==> config.mk <==
export PLATFORM = ihp-sg13g2
export DESIGN_NAME = int_to_fixed_unpacker
export DESIGN_NICKNAME = d
export VERILOG_FILES = /design/src/rtl/int_to_fixed_unpacker.sv
export SDC_FILE = /design/constraint.sdc
export NUM_CORES = 1
export LEC_CHECK = 0
export ABC_AREA = 1
export BUFFER_PORTS_ARGS = -buffer_cell sg13g2_buf_2
export CAP_MARGIN = 20
export CORE_ASPECT_RATIO = 0.9
export CORE_MARGIN = 18
export CORE_UTILIZATION = 45
export CTS_CLUSTER_DIAMETER = 150
export CTS_CLUSTER_SIZE = 4
export DETAILED_ROUTE_END_ITERATION = 16
export GPL_TIMING_DRIVEN = 0
export PLACE_DENSITY_LB_ADDON = 0.12
export SKIP_LAST_GASP = 1
export SYNTH_ARGS = -nofsm -noshare
export SYNTH_HDL_FRONTEND = slang
export SYNTH_SLANG_ARGS = --single-unit
==> constraint.sdc <==
create_clock -name clk -period 2.9 [get_ports clk]
set_input_delay 0.58 -clock clk [delete_from_list [all_inputs] [get_ports clk]]
set_output_delay 0.58 -clock clk [all_outputs]
set_load 0.1 [all_outputs]
==> src/rtl/int_to_fixed_unpacker.sv <==
// Streaming unpacker: 32-bit words of packed signed int8 lanes in, one signed Q8.8
// element per cycle out, tagged with its index in the vector and an end-of-vector flag.
// Lane 0 is the least significant byte. Unused lanes of a vector's final word are dropped.
module int_to_fixed_unpacker #(
  parameter int N_ELEMS = 8,
  parameter int LANES   = 4,
  parameter int IDX_W   = (N_ELEMS > 1) ? $clog2(N_ELEMS) : 1
) (
  input  logic               clk,
  input  logic               rst,
  input  logic [8*LANES-1:0] in_word,
  input  logic               in_valid,
  output logic               in_ready,
  output logic [15:0]        out_fixed,
  output logic [IDX_W-1:0]   out_idx,
  output logic               out_last,
  output logic               out_valid,
  input  logic               out_ready
);

  localparam int LANE_W = (LANES > 1) ? $clog2(LANES) : 1;
  localparam logic [LANE_W-1:0] LAST_LANE = LANE_W'(LANES - 1);
  localparam logic [IDX_W-1:0]  LAST_ELEM = IDX_W'(N_ELEMS - 1);

  logic [8*LANES-1:0] wbuf;
  logic               wvalid;
  logic [LANE_W-1:0]  lane;
  logic [IDX_W-1:0]   elem;

  logic       load;
  logic       last_lane;
  logic       last_elem;
  logic       consume;
  logic       accept;
  logic [7:0] lane_byte;

  // Handshake decode: the output register loads whenever it is empty or being drained,
  // and the buffer frees up in the same cycle its final element loads.
  always_comb begin
    load      = wvalid && (!out_valid || out_ready);
    last_lane = (lane == LAST_LANE);
    last_elem = (elem == LAST_ELEM);
    consume   = load && (last_lane || last_elem);
    in_ready  = !rst && (!wvalid || consume);
    accept    = in_valid && in_ready;
  end

  // Select the current lane of the buffered word.
  always_comb begin
    lane_byte = 8'h00;
    for (int i = 0; i < LANES; i++) begin
      if (lane == LANE_W'(i)) lane_byte = wbuf[8*i +: 8];
    end
  end

  // Word buffer: refill on accept, otherwise release once its last element has loaded.
  always_ff @(posedge clk) begin
    if (rst) begin
      wbuf   <= '0;
      wvalid <= 1'b0;
    end else if (accept) begin
      wbuf   <= in_word;
      wvalid <= 1'b1;
    end else if (consume) begin
      wvalid <= 1'b0;
    end
  end

  // Lane pointer and element counter advance only on loads, so a stall freezes them.
  always_ff @(posedge clk) begin
    if (rst) begin
      lane <= '0;
      elem <= '0;
    end else if (load) begin
      lane <= consume ? '0 : lane + LANE_W'(1);
      elem <= last_elem ? '0 : elem + IDX_W'(1);
    end
  end

  // Output register: int8 to Q8.8 is a plain shift by eight, always exact.
  always_ff @(posedge clk) begin
    if (rst) begin
      out_fixed <= '0;
      out_idx   <= '0;
      out_last  <= 1'b0;
      out_valid <= 1'b0;
    end else if (load) begin
      out_fixed <= {lane_byte, 8'h00};
      out_idx   <= elem;
      out_last  <= last_elem;
      out_valid <= 1'b1;
    end else if (out_valid && out_ready) begin
      out_valid <= 1'b0;
    end
  end

endmodule

==> qor_table.md, run 1 <==
| Stage | Metric | This run |
|---|---|---|
| setup path | Critical-path maximum fanout | 8 |
| place | Cells after DPL | 460 |
| detailed routing | Per-cell routed wire length | 20.9 um |
| sta | Max Freq | 484 MHz |
| grt | Residual overflow from global routing | 0 |
| yosys | Predominant post-synthesis flop cell | sg13g2_dfrbpq_1 |
| floorplan | Number of I/O pins | 58 |
| sta | Total Neg Setup Slack | 0 ns |
| detailed routing | Number of nets with antenna violations after routing | 0 |
| yosys | Count of synthesis-stage warnings from yosys | 1 |
| detailed routing | Number of DRC markers after the initial detailed-route iteration | 114 |
| grt | Grt peak-use layer | Metal2 |
| worst hold path | Endpoint, Worst Hold | out_idx[2]$_SDFFE_PP0P_ |
| clock network | TritonCTS clock tree | done |
| pwr | Switching share of total power | 21.3% |
| detailed routing | Count of unresolved DRC violations after routing | 0 |
| grt | Maximum number of pins on one net before global-route repair | 9 |
| pwr | Cell-internal power | 0.00118 W |
| sta | Max-slew violation count | 0 |
| clock network | Num CTS Buffers | 9 |
| worst hold path | Type of the worst min-delay path | reg2reg |
| floorplan | Die Outline Area | 19400 um^2 |
| layout | Post-layout instance area | 5940 um^2 |
| grt | Metal3 demand-to-capacity share in global routing | 12.4% |
| place | Instance area after placement | 5780 um^2 |
| pwr | Worst ir drop on vdd | 0.00280 V |
| sta | Tightest Pin Transition | 0.260 ns |
| layout | Proportion of layout cells with a drive suffix above 1 | 13.7% |
| place | Number of I/O port buffers | 47 |
| sta | Number of setup violations in the final report | 0 |
| grt | Antenna violations before repair | 0 |
| grt | Metal2 capacity usage during global routing | 18.1% |
| sta | Final clock period utilization by the worst path | 71.3% |
| sta | Final critical-path required period | 2.07 ns |
| sta | RSZ-0062 raised after global routing | false |
| run | Max Cap Viol | 0 |
| pwr | Leakage component of the power | 284 nW |
| setup path | Number of cells on the worst reg-to-reg path | 12 |
| setup path | Worst path arrival time | 1.49 ns |
| place | Half-perimeter wire length after detailed placement | 8200 um |
| setup path | Setup crit end kind | output port |
| grt | Aggregate global-route resource usage | 7.42% |
| layout | Final layout net count | 507 |
| clock network | Post_cts resized | 0 |
| detailed routing | Mean number of vias per cell | 4.92 |
| pwr | Reg power frac | 67.7% |
| layout | Final antenna diode count | 0 |
| place | Final weighted congestion of routability-driven global placement | 0.532 |
| detailed routing | Detailed-router iteration count before antenna repair | 4 |
| yosys | Count of state elements after synthesis | 51 |
| clock network | CTS HTree Levels | 3 |
| clock network | Clock Root Buffer | sg13g2_buf_4 |
| pwr | Comb pwr share | 14.0% |
| sta | Skew final | 0.00694 ns |
| grt | Number of global-route vias before repair | 2540 |
| floorplan | X dimension of the die | 145 um |
| yosys | Library cells used by synthesis | 21 |
| yosys | Mean area per synthesized cell | 14.3 um^2 |
| yosys | Netlist Area Pre-Place | 4790 um^2 |
| clock network | Clock slew at the register clock pins of the worst setup and hold paths | 0.05 ns |
| grt | Wire length of the first global-routing pass | 16000 um |
| setup path | Worst Path Class, Setup | in2out |
| layout | Post-route insts no fill | 474 |
| yosys | Number of instances in the synthesized netlist | 335 |
| yosys | Sequential fraction of the synthesis area | 52.2% |
| pwr | Pwr/cell area | 253 nW/um^2 |
| clock network | TritonCTS sink count | 51 |
| floorplan | Total number of tap cells | 0 |
| setup path | Type of origin of the critical path | input pin |
| status | Status | finished, final reports clean |
| sta | Slew HR | 89.6% |
| layout | Layout-stage area growth over the synthesis result | 24.0% |
| worst hold path | Hold-critical path depth | 2 |
| setup path | Minimum setup slack among reg-to-reg paths | 1.46 ns |
| setup path | Data required time at the worst endpoint | 2.32 ns |
| clock network | Number of hold buffers added after cts | 0 |
| layout | Number of inserted filler cells in the final layout | 596 |
| floorplan | Core box area | 10200 um^2 |
| clock network | Number of buffers on the longest clock path | 2 |
| floorplan | Core Rows | 25 |
| floorplan | Effective utilization at floorplan | 46.9% |
| floorplan | Die H | 134 um |
| setup path | Worst flop-to-flop path endpoint | wbuf[7]$_SDFFE_PP0P_ |
| clock network | Clock latency reported for the late side of the worst-skew pair | 0.23 ns |
| grt | Metal4 track utilization from global routing | 0% |
| setup path | Startpoint of the lowest-slack register-to-register path | out_valid$_SDFFE_PP0P_ |
| detailed routing | Sum of routed wire length over all layers | 9900 um |
| pwr | Switching power | 0.000321 W |
| detailed routing | Via count | 2333 |
| worst hold path | Hold Startpoint | out_idx[2]$_SDFFE_PP0P_ |
| clock network | Buffers inserted during post-CTS setup optimization | 0 |
| sta | Number of max-fanout violations in the final report | 0 |
| pwr | Fraction of power consumed by the clock network | 18.3% |
| sta | Number of hold-slack violations in the final timing report | 0 |
layout by cell type (no fill, tap or decap):
cell type	n
sg13g2_a221oi_1	2
sg13g2_o21ai_1	11
sg13g2_buf_1	47
sg13g2_nand3_1	2
sg13g2_nor4_1	6
sg13g2_buf_4	12
sg13g2_a21oi_1	16
sg13g2_nor2_1	55
sg13g2_tielo	8
sg13g2_dfrbpq_1	51
sg13g2_xnor2_1	1
sg13g2_nand2_1	69
sg13g2_nand2_2	4
sg13g2_and3_1	1
sg13g2_nand4_1	32
sg13g2_nor2b_1	13
sg13g2_tiehi	51
sg13g2_buf_2	48
sg13g2_nor3_1	4
sg13g2_inv_1	40
sg13g2_inv_4	1
layer usage:
layer	vias to the layer above	routed length, um
Metal5	-	0
Metal4	0	138
Metal3	17	4680
Metal2	985	5080
Metal1	1331	-
sequential cells by signal, summed over array words and instances, names as in the netlist:
| register | count |
|---|---|
| wvalid | 1 |
| out_fixed | 8 |
| wbuf | 32 |
| out_last | 1 |
| elem | 3 |
| lane | 2 |
| out_idx | 3 |
| out_valid | 1 |
worst max path at each step:
stage | end | depth (start not counted) | from | slack (ns)
floorplan | in_ready | 6 | out_ready | 0.84
global placement | in_ready | 8 | out_ready | 1.06
detailed placement | in_ready | 9 | out_ready | 0.83
CTS | in_ready | 9 | out_ready | 0.83
global route | in_ready | 9 | out_ready | 0.77
finish | in_ready | 9 | out_ready | 0.83
stage by stage:
| stage | power [W] | hold slack (ns) | util, % | setup WS (ns) |
|---|---|---|---|---|
| 2_1_floorplan | 0.00118 | 0.308 | - | 0.841 |
| 3_3_place_gp | 0.00123 | 0.274 | 55.1 | 1.06 |
| 3_5_place_dp | 0.00124 | 0.278 | 56.6 | 0.834 |
| 4_1_cts | 0.00152 | 0.293 | 58.2 | 0.833 |
| 5_1_grt | 0.00157 | 0.303 | 58.2 | 0.767 |
| 6_report | 0.00150 | 0.289 | 58.2 | 0.833 |
layout make-up:
class	count	area, um^2	area share, %
plain buffers	30	241	4.06
clock inverters	5	27.2	0.458
multi-input cells	216	1830	30.8
tie cells	59	428	7.21
flip-flops and latches	51	2500	42.1
repair buffers	68	579	9.75
clock buffers	9	131	2.20
inverters	36	201	3.39
critical path: stages:
cell and delay, ns:
sg13g2_buf_2 0.05, sg13g2_inv_1 0.03, sg13g2_nand2_1 0.05, sg13g2_nand2_2 0.07, sg13g2_inv_4 0.04, sg13g2_buf_1 0.21
sg13g2_nand2_2 0.13, sg13g2_a21oi_1 0.09, sg13g2_buf_2 0.24
cell usage after synthesis, types with 2 or more instances:
library cell     instances  area, um^2
sg13g2_a21oi_1          16         145
sg13g2_a221oi_1          2        29.0
sg13g2_buf_1            26         189
sg13g2_buf_4             3        43.5
sg13g2_dfrbpq_1         51        2500
sg13g2_inv_1            35         191
sg13g2_nand2_1          69         501
sg13g2_nand2_2           4        43.5
sg13g2_nand3_1           2        18.1
sg13g2_nand4_1          32         348
sg13g2_nor2_1           55         399
sg13g2_nor2b_1          13         118
sg13g2_nor3_1            4        36.3
sg13g2_nor4_1            6        65.3
sg13g2_o21ai_1          11        99.8
power by group through the flow:
stage	sequential (W)	clock, W	combinational (W)
6_report	0.00102	0.000275	0.000211
5_1_grt	0.00102	0.000317	0.000232
4_1_cts	0.00102	0.000289	0.000211
3_5_place_dp	0.00103	0	0.000210
3_3_place_gp	0.00103	0	0.000200
2_1_floorplan	0.00107	0	0.000107
kinds of logic (layout without fill, tap and decap cells):
| family | after synthesis | after routing | share of synthesized area, % |
|---|---|---|---|
| AND/OR/NAND/NOR | 186 | 186 | 32.2 |
| buffers and inverters | 66 | 148 | 9.25 |
| flip-flops | 51 | 51 | 52.2 |
| AO/OA/AOI/OAI | 29 | 29 | 5.72 |
| other | 2 | 59 | 0.303 |
| XOR/XNOR | 1 | 1 | 0.303 |
(Power assumes the default switching activity.)
==> run 2, diff against run 1 <==
ABC_AREA = 0   (was 1)
clock period = 1.7 ns   (was 2.9 ns; I/O delays follow)
==> qor_table.md, run 2 <==
| Stage | Metric | This run | Delta |
|---|---|---|---|
| status | Status | finished, final reports clean |  |
| floorplan | Total number of tap cells | 0 | unchanged |
| yosys | Mean area per synthesized cell | 19.4 um^2 | +35% |
| detailed routing | Number of DRC markers after the initial detailed-route iteration | 91 | -20% |
| sta | Total Neg Setup Slack | 0 ns | unchanged |
| pwr | Worst ir drop on vdd | 0.00404 V | +44% |
| detailed routing | Mean number of vias per cell | 4.93 | +0.26% |
| detailed routing | Via count | 1890 | -19% |
| detailed routing | Sum of routed wire length over all layers | 8660 um | -12% |
| setup path | Worst Path Class, Setup | in2out |  |
| yosys | Library cells used by synthesis | 26 | +24% |
| place | Final weighted congestion of routability-driven global placement | 0.482 | -9.4% |
| yosys | Share of the synthesized area in the top cell type | 52.1% | -0.14 points |
| sta | Worst hold slack after final layout | 0.285 ns | -0.00362 ns |
| detailed routing | Count of unresolved DRC violations after routing | 0 | unchanged |
| grt | Aggregate global-route resource usage | 6.39% | -1.0 points |
| layout | Largest Register | wbuf |  |
| grt | Residual overflow from global routing | 0 | unchanged |
| layout | Biggest registers after layout | wbuf (32), out_fixed (8) |  |
| yosys | Count of state elements after synthesis | 51 | unchanged |
| sta | Final clock period utilization by the worst path | 90.4% |  |
| grt | Number of global-route vias before repair | 2022 | -20% |
| setup path | Critical-path maximum fanout | 8 | unchanged |
| place | Number of I/O port buffers | 48 | +2.1% |
| layout | Layout-stage area growth over the synthesis result | 23.4% |  |
| yosys | Most common cell in the netlist | sg13g2_nor2b_1 |  |
| yosys | Predominant post-synthesis flop cell | sg13g2_dfrbpq_1 |  |
| yosys | Count of synthesis-stage warnings from yosys | 1 | unchanged |
| yosys | Sequential fraction of the synthesis area | 52.1% | -0.14 points |
| clock network | Clock slew at the register clock pins of the worst setup and hold paths | 0.05 ns | about the same |
| layout | Final layout net count | 416 | -18% |
| floorplan | Die Outline Area | 19400 um^2 | +0.20% |
| sta | Tightest Pin Transition | 0.267 ns | +0.00686 ns |
| sta | Skew final | 0.00452 ns | -0.00241 ns |
| clock network | Number of buffers on the longest clock path | 2 | unchanged |
| setup path | Setup crit end kind | output port |  |
| floorplan | X dimension of the die | 145 um | +0.10% |
| sta | Number of max-fanout violations in the final report | 0 | unchanged |
| setup path | Type of origin of the critical path | input pin |  |
| pwr | Leakage component of the power | 292 nW | +2.8% |
| clock network | Buffers inserted during post-CTS setup optimization | 0 | unchanged |
| setup path | Data required time at the worst endpoint | 1.36 ns | -0.96 ns |
| clock network | Num CTS Buffers | 9 | unchanged |
| detailed routing | Detailed-router iteration count before antenna repair | 4 | unchanged |
| sta | Number of setup violations in the final report | 0 | unchanged |
| sta | Max-slew violation count | 0 | unchanged |
| layout | Most used cells in the layout excluding fill and tap cells | sg13g2_nor2b_1 (64), sg13g2_buf_2 (51), sg13g2_dfrbpq_1 (51), sg13g2_tiehi (51), sg13g2_buf_1 (35) |  |
| yosys | Netlist Area Pre-Place | 4800 um^2 | +0.27% |
| yosys | Most used standard cells in the synthesized netlist | sg13g2_nor2b_1 (64), sg13g2_dfrbpq_1 (51), sg13g2_mux2_1 (30) |  |
| clock network | Clock Root Buffer | sg13g2_buf_4 |  |
| sta | Final worst-path setup slack | 0.164 ns | -0.669 ns |
| floorplan | Effective utilization at floorplan | 46.8% | -0.084 points |
| setup path | Worst path arrival time | 1.20 ns | -0.29 ns |
| sta | Final critical-path required period | 1.54 ns |  |
| sta | Max Freq | 651 MHz |  |
| floorplan | Core box area | 10300 um^2 | +0.44% |
| run | Max Cap Viol | 0 | unchanged |
| sta | RSZ-0062 raised after global routing | false |  |
| layout | Max reg flops | 32 | unchanged |
| floorplan | Die H | 134 um | about the same |
| yosys | Number of instances in the synthesized netlist | 248 | -26% |
| layout | Final antenna diode count | 0 | unchanged |
| clock network | TritonCTS clock tree | done |  |
| pwr | Pwr/cell area | 427 nW/um^2 | +69% |
| sta | Slew HR | 89.4% | -0.27 points |
| detailed routing | Number of nets with antenna violations after routing | 0 | unchanged |
| grt | Maximum number of pins on one net before global-route repair | 9 | unchanged |
| grt | Antenna violations before repair | 0 | unchanged |
| sta | Number of hold-slack violations in the final timing report | 0 | unchanged |
| worst hold path | Type of the worst min-delay path | in2reg |  |
| clock network | CTS HTree Levels | 3 | unchanged |
| place | Worst setup slack before clock tree synthesis | 0.136 ns | -0.697 ns |
| yosys | Biggest area consumer among synthesized cells | sg13g2_dfrbpq_1 |  |
| layout | Core occupancy in the finished layout | 57.8% | -0.40 points |
| clock network | TritonCTS sink count | 51 | unchanged |
| layout | Proportion of layout cells with a drive suffix above 1 | 18.3% | +4.6 points |
| layout | Commonest non-fill, non-tap cell in the layout | sg13g2_nor2b_1 |  |
| detailed routing | Per-cell routed wire length | 22.6 um | +8.3% |
| clock network | Post_cts resized | 0 | unchanged |
| place | Half-perimeter wire length after detailed placement | 7190 um | -12% |
| floorplan | Number of I/O pins | 58 | unchanged |
| clock network | Clock latency reported for the late side of the worst-skew pair | 0.23 ns | about the same |
| floorplan | Core Rows | 25 | unchanged |
| yosys | Largest cells by area after synthesis | sg13g2_dfrbpq_1 (52%), sg13g2_nor2b_1 (12%), sg13g2_mux2_1 (11%) |  |
| grt | Wire length of the first global-routing pass | 13500 um | -16% |
| clock network | Number of hold buffers added after cts | 0 | unchanged |
## run 2: cell types whose count changed after synthesis, sizes merged, moves of 30 or more
cell | previous run | this run
nand2 | 73 | 25
nor2 | 55 | 6
nor2b | 13 | 64
mux2 | 0 | 32
nand4 | 32 | 2
inv | 36 | 2
## run 2: routing by layer
metal | track usage [%] | wire (um) | part of all wire, % | up-vias
Metal5 | 0 | 24 | 0.28 | -
Metal4 | 0 | 114 | 1.3 | 2
Metal3 | 9.92 | 3820 | 44 | 16
Metal2 | 16.6 | 4710 | 54 | 795
Metal1 | - | - | - | 1077
## run 2: kinds of logic (layout without fill, tap and decap cells)
family          Yosys count  after routing  synth area share, %
simple gates            105            105                 19.2
flops                    51             51                 52.1
mux                      40             40                 18.5
buf+inv                  27            105                 5.18
compound gates           20             20                 3.78
xor+xnor                  3              3                0.907
other cells               2             59                0.302
## run 2: worst max-delay path, cell delays in order
cell	delay (ns)
sg13g2_buf_1	0.09
sg13g2_buf_1	0.18
sg13g2_buf_1	0.13
sg13g2_buf_1	0.18
sg13g2_a21oi_1	0.08
sg13g2_buf_2	0.21
## run 2: per-stage QoR
step	power [W]	instance area, um^2	std cells
2_1_floorplan	0.00201	5210	305
3_3_place_gp	0.00207	5650	353
3_5_place_dp	0.00209	5760	369
4_1_cts	0.00255	5920	383
5_1_grt	0.00262	5920	383
6_report	0.00253	5920	383
## run 2: power by group
group          internal, W  switching [W]  total, W
Sequential         0.00170      0.0000259   0.00172
Clock             0.000204       0.000257  0.000462
Combinational     0.000167       0.000178  0.000345
## run 2: layout make-up
class / instances / area (um^2)
Fill cell: 581 / 4330
Sequential cell: 51 / 2500
Multi-Input combinational cell: 168 / 2040
Timing Repair Buffer: 64 / 552
Tie cell: 59 / 428
Buffer: 25 / 236
Clock buffer: 9 / 131
Clock inverter: 5 / 27.2
Inverter: 2 / 12.7
## run 2: final timing paths
path                                 from  cells past startpoint  slack, ns                      end
setup / recovery                      rst                      6       0.16                 in_ready
hold reg to reg   out_idx[0]$_SDFFE_PP0P_                      2       0.30  out_idx[0]$_SDFFE_PP0P_
setup reg to reg     elem[1]$_SDFFE_PP0P_                      6       0.32    wbuf[21]$_SDFFE_PP0P_
hold / removal                   in_valid                      3       0.28      wvalid$_SDFFE_PP0P_
==> run 3, diff against run 2 <==
CELL_PAD_IN_SITES_DETAIL_PLACEMENT = 0   (was unset)
CELL_PAD_IN_SITES_GLOBAL_PLACEMENT = 2   (was unset)
CORE_UTILIZATION = 34   (was 45)
==> qor_table.md, run 3 (synthesis results as in run 2) <==
| Stage | Metric | This run | Delta |
|---|---|---|---|
| detailed routing | DR WL Metal3 | 4360 um | +14% |
| setup path | Worst Path Class, Setup | in2out |  |
| detailed routing | Detailed-router iteration count before antenna repair | 4 | unchanged |
| layout | Proportion of layout cells with a drive suffix above 1 | 18.5% | +0.26 points |
| layout | Post-layout instance area | 5920 um^2 | about the same |
| grt | Antenna violations before repair | 0 | unchanged |
| clock network | Number of buffers on the longest clock path | 2 | unchanged |
| run | Max Cap Viol | 0 | unchanged |
| clock network | TritonCTS clock tree | done |  |
| sta | RSZ-0062 raised after global routing | false |  |
| layout | Max reg flops | 32 | unchanged |
| clock network | Number of hold buffers added after cts | 0 | unchanged |
| layout | Largest Register | wbuf |  |
| layout | Most used cells in the layout excluding fill and tap cells | sg13g2_nor2b_1 (64), sg13g2_buf_2 (52), sg13g2_dfrbpq_1 (51), sg13g2_tiehi (51), sg13g2_buf_1 (34) |  |
| sta | Number of hold-slack violations in the final timing report | 0 | unchanged |
| place | Final weighted congestion of routability-driven global placement | 0.480 | -0.48% |
| floorplan | Die H | 149 um | +11% |
| detailed routing | Count of unresolved DRC violations after routing | 0 | unchanged |
| place | Cells after DPL | 369 | unchanged |
| layout | Final layout net count | 416 | unchanged |
| detailed routing | Sum of routed wire length over all layers | 9620 um | +11% |
| clock network | Num CTS Buffers | 9 | unchanged |
| layout | Final antenna diode count | 0 | unchanged |
| grt | Residual overflow from global routing | 0 | unchanged |
| detailed routing | Routed wire length on Metal4 | 34 um | -70% |
| detailed routing | Metal2 wire length | 5230 um | +11% |
| clock network | Post_cts resized | 0 | unchanged |
| status | Status | finished, final reports clean |  |
| sta | Final critical-path required period | 1.55 ns | +0.0159 ns |
| layout | Commonest non-fill, non-tap cell in the layout | sg13g2_nor2b_1 |  |
| setup path | Type of origin of the critical path | input pin |  |
| floorplan | X dimension of the die | 161 um | +11% |
| sta | Total Neg Setup Slack | 0 ns | unchanged |
| place | Instance area after placement | 5760 um^2 | unchanged |
| clock network | Clock slew at the register clock pins of the worst setup and hold paths | 0.05 ns | about the same |
| detailed routing | Via count | 1896 | +0.32% |
| place | Number of I/O port buffers | 48 | unchanged |
| pwr | Pwr/cell area | 431 nW/um^2 | +0.81% |
| grt | Maximum number of pins on one net before global-route repair | 9 | unchanged |
| setup path | Worst path arrival time | 1.21 ns | about the same |
| detailed routing | Number of DRC markers after the initial detailed-route iteration | 73 | -20% |
| grt | Aggregate global-route resource usage | 5.70% | -0.69 points |
| floorplan | Effective utilization at floorplan | 35.1% | -12 points |
| floorplan | Total number of tap cells | 0 | unchanged |
| floorplan | Number of I/O pins | 58 | unchanged |
| detailed routing | Number of nets with antenna violations after routing | 0 | unchanged |
| detailed routing | Mean number of vias per cell | 4.95 | +0.32% |
| place | Half-perimeter wire length after detailed placement | 7710 um | +7.2% |
| layout | Biggest registers after layout | wbuf (32), out_fixed (8) |  |
| clock network | CTS HTree Levels | 3 | unchanged |
| setup path | Setup crit end kind | output port |  |
| clock network | Clock Root Buffer | sg13g2_buf_4 |  |
| grt | Wire length of the first global-routing pass | 14600 um | +8.3% |
| clock network | Clock latency reported for the late side of the worst-skew pair | 0.23 ns | about the same |
| clock network | Buffers inserted during post-CTS setup optimization | 0 | unchanged |
| floorplan | Core box area | 13700 um^2 | +33% |
| grt | Number of global-route vias before repair | 2102 | +4.0% |
| sta | Max-slew violation count | 0 | unchanged |
| worst hold path | Type of the worst min-delay path | in2reg |  |
| sta | Tightest Pin Transition | 0.356 ns | +0.0889 ns |
| pwr | Leakage component of the power | 502 nW | +72% |
| sta | Max Freq | 644 MHz | -1.0% |
| sta | Final clock period utilization by the worst path | 91.3% | +0.94 points |
| sta | Number of setup violations in the final report | 0 | unchanged |
| layout | Layout-stage area growth over the synthesis result | 23.4% | about the same |
| setup path | Data required time at the worst endpoint | 1.36 ns | about the same |
| sta | Number of max-fanout violations in the final report | 0 | unchanged |
| layout | Post-route insts no fill | 383 | unchanged |
| pwr | Worst ir drop on vdd | 0.00398 V | -1.5% |
| sta | Slew HR | 85.8% | -3.5 points |
| detailed routing | Per-cell routed wire length | 25.1 um | +11% |
| clock network | TritonCTS sink count | 51 | unchanged |
| setup path | Critical-path maximum fanout | 8 | unchanged |
| sta | Skew final | 0.00454 ns | +0.0000140 ns |
| floorplan | Die Outline Area | 24000 um^2 | +24% |
| floorplan | Core Rows | 29 | +16% |
| pwr | Pwr Total | 0.00255 W | +0.84% |
run 3: cell types whose count changed in the layout (fill, tap and decap cells not counted):
cell | before | now
sg13g2_buf_1 | 35 | 34
sg13g2_buf_2 | 51 | 52
run 3: report_power, final:
group,internal (W),switching (W)
clock network,0.000204,0.000274
logic,0.000168,0.000183
registers,0.00170,0.0000257
run 3: critical path, stage by stage:
cell and delay (ns):
sg13g2_buf_1 0.11, sg13g2_buf_2 0.17, sg13g2_buf_1 0.12, sg13g2_buf_1 0.19, sg13g2_a21oi_1 0.07, sg13g2_buf_2 0.21
run 3: path summary, 6_finish.rpt:
path | cells past startpoint | to | slack, ns | startpoint
max reg2reg | 6 | wbuf[20]$_SDFFE_PP0P_ | 0.29 | elem[1]$_SDFFE_PP0P_
min | 3 | wvalid$_SDFFE_PP0P_ | 0.27 | in_valid
max | 6 | in_ready | 0.15 | rst
min reg2reg | 2 | out_last$_SDFFE_PP0P_ | 0.30 | out_last$_SDFFE_PP0P_
run 3: stage by stage:
step | utilization (%) | hold WS [ns] | setup slack (ns)
floorplan | - | 0.302 | 0.101
global placement | 41.3 | 0.286 | 0.224
detailed placement | 42.1 | 0.289 | 0.0270
CTS | 43.3 | 0.253 | 0.0254
global route | 43.3 | 0.254 | 0.0418
finish | 43.3 | 0.269 | 0.148
run 3: cell type report:
type | count | area [um^2]
clock buffer | 9 | 131
tie | 59 | 428
inverter | 2 | 12.7
timing repair buffer | 64 | 553
clock inverter | 5 | 27.2
sequential | 51 | 2500
fill | 877 | 7760
multi-input combinational | 168 | 2040
buffer | 25 | 236
run 3: metal layers:
layer   GRT usage [%]  part of all wire (%)  up-vias
Metal2           13.8                    54      811
Metal1              -                     -     1079
Metal4              0                  0.35        0
Metal3           9.50                    45        6
Metal5              0                     0        -
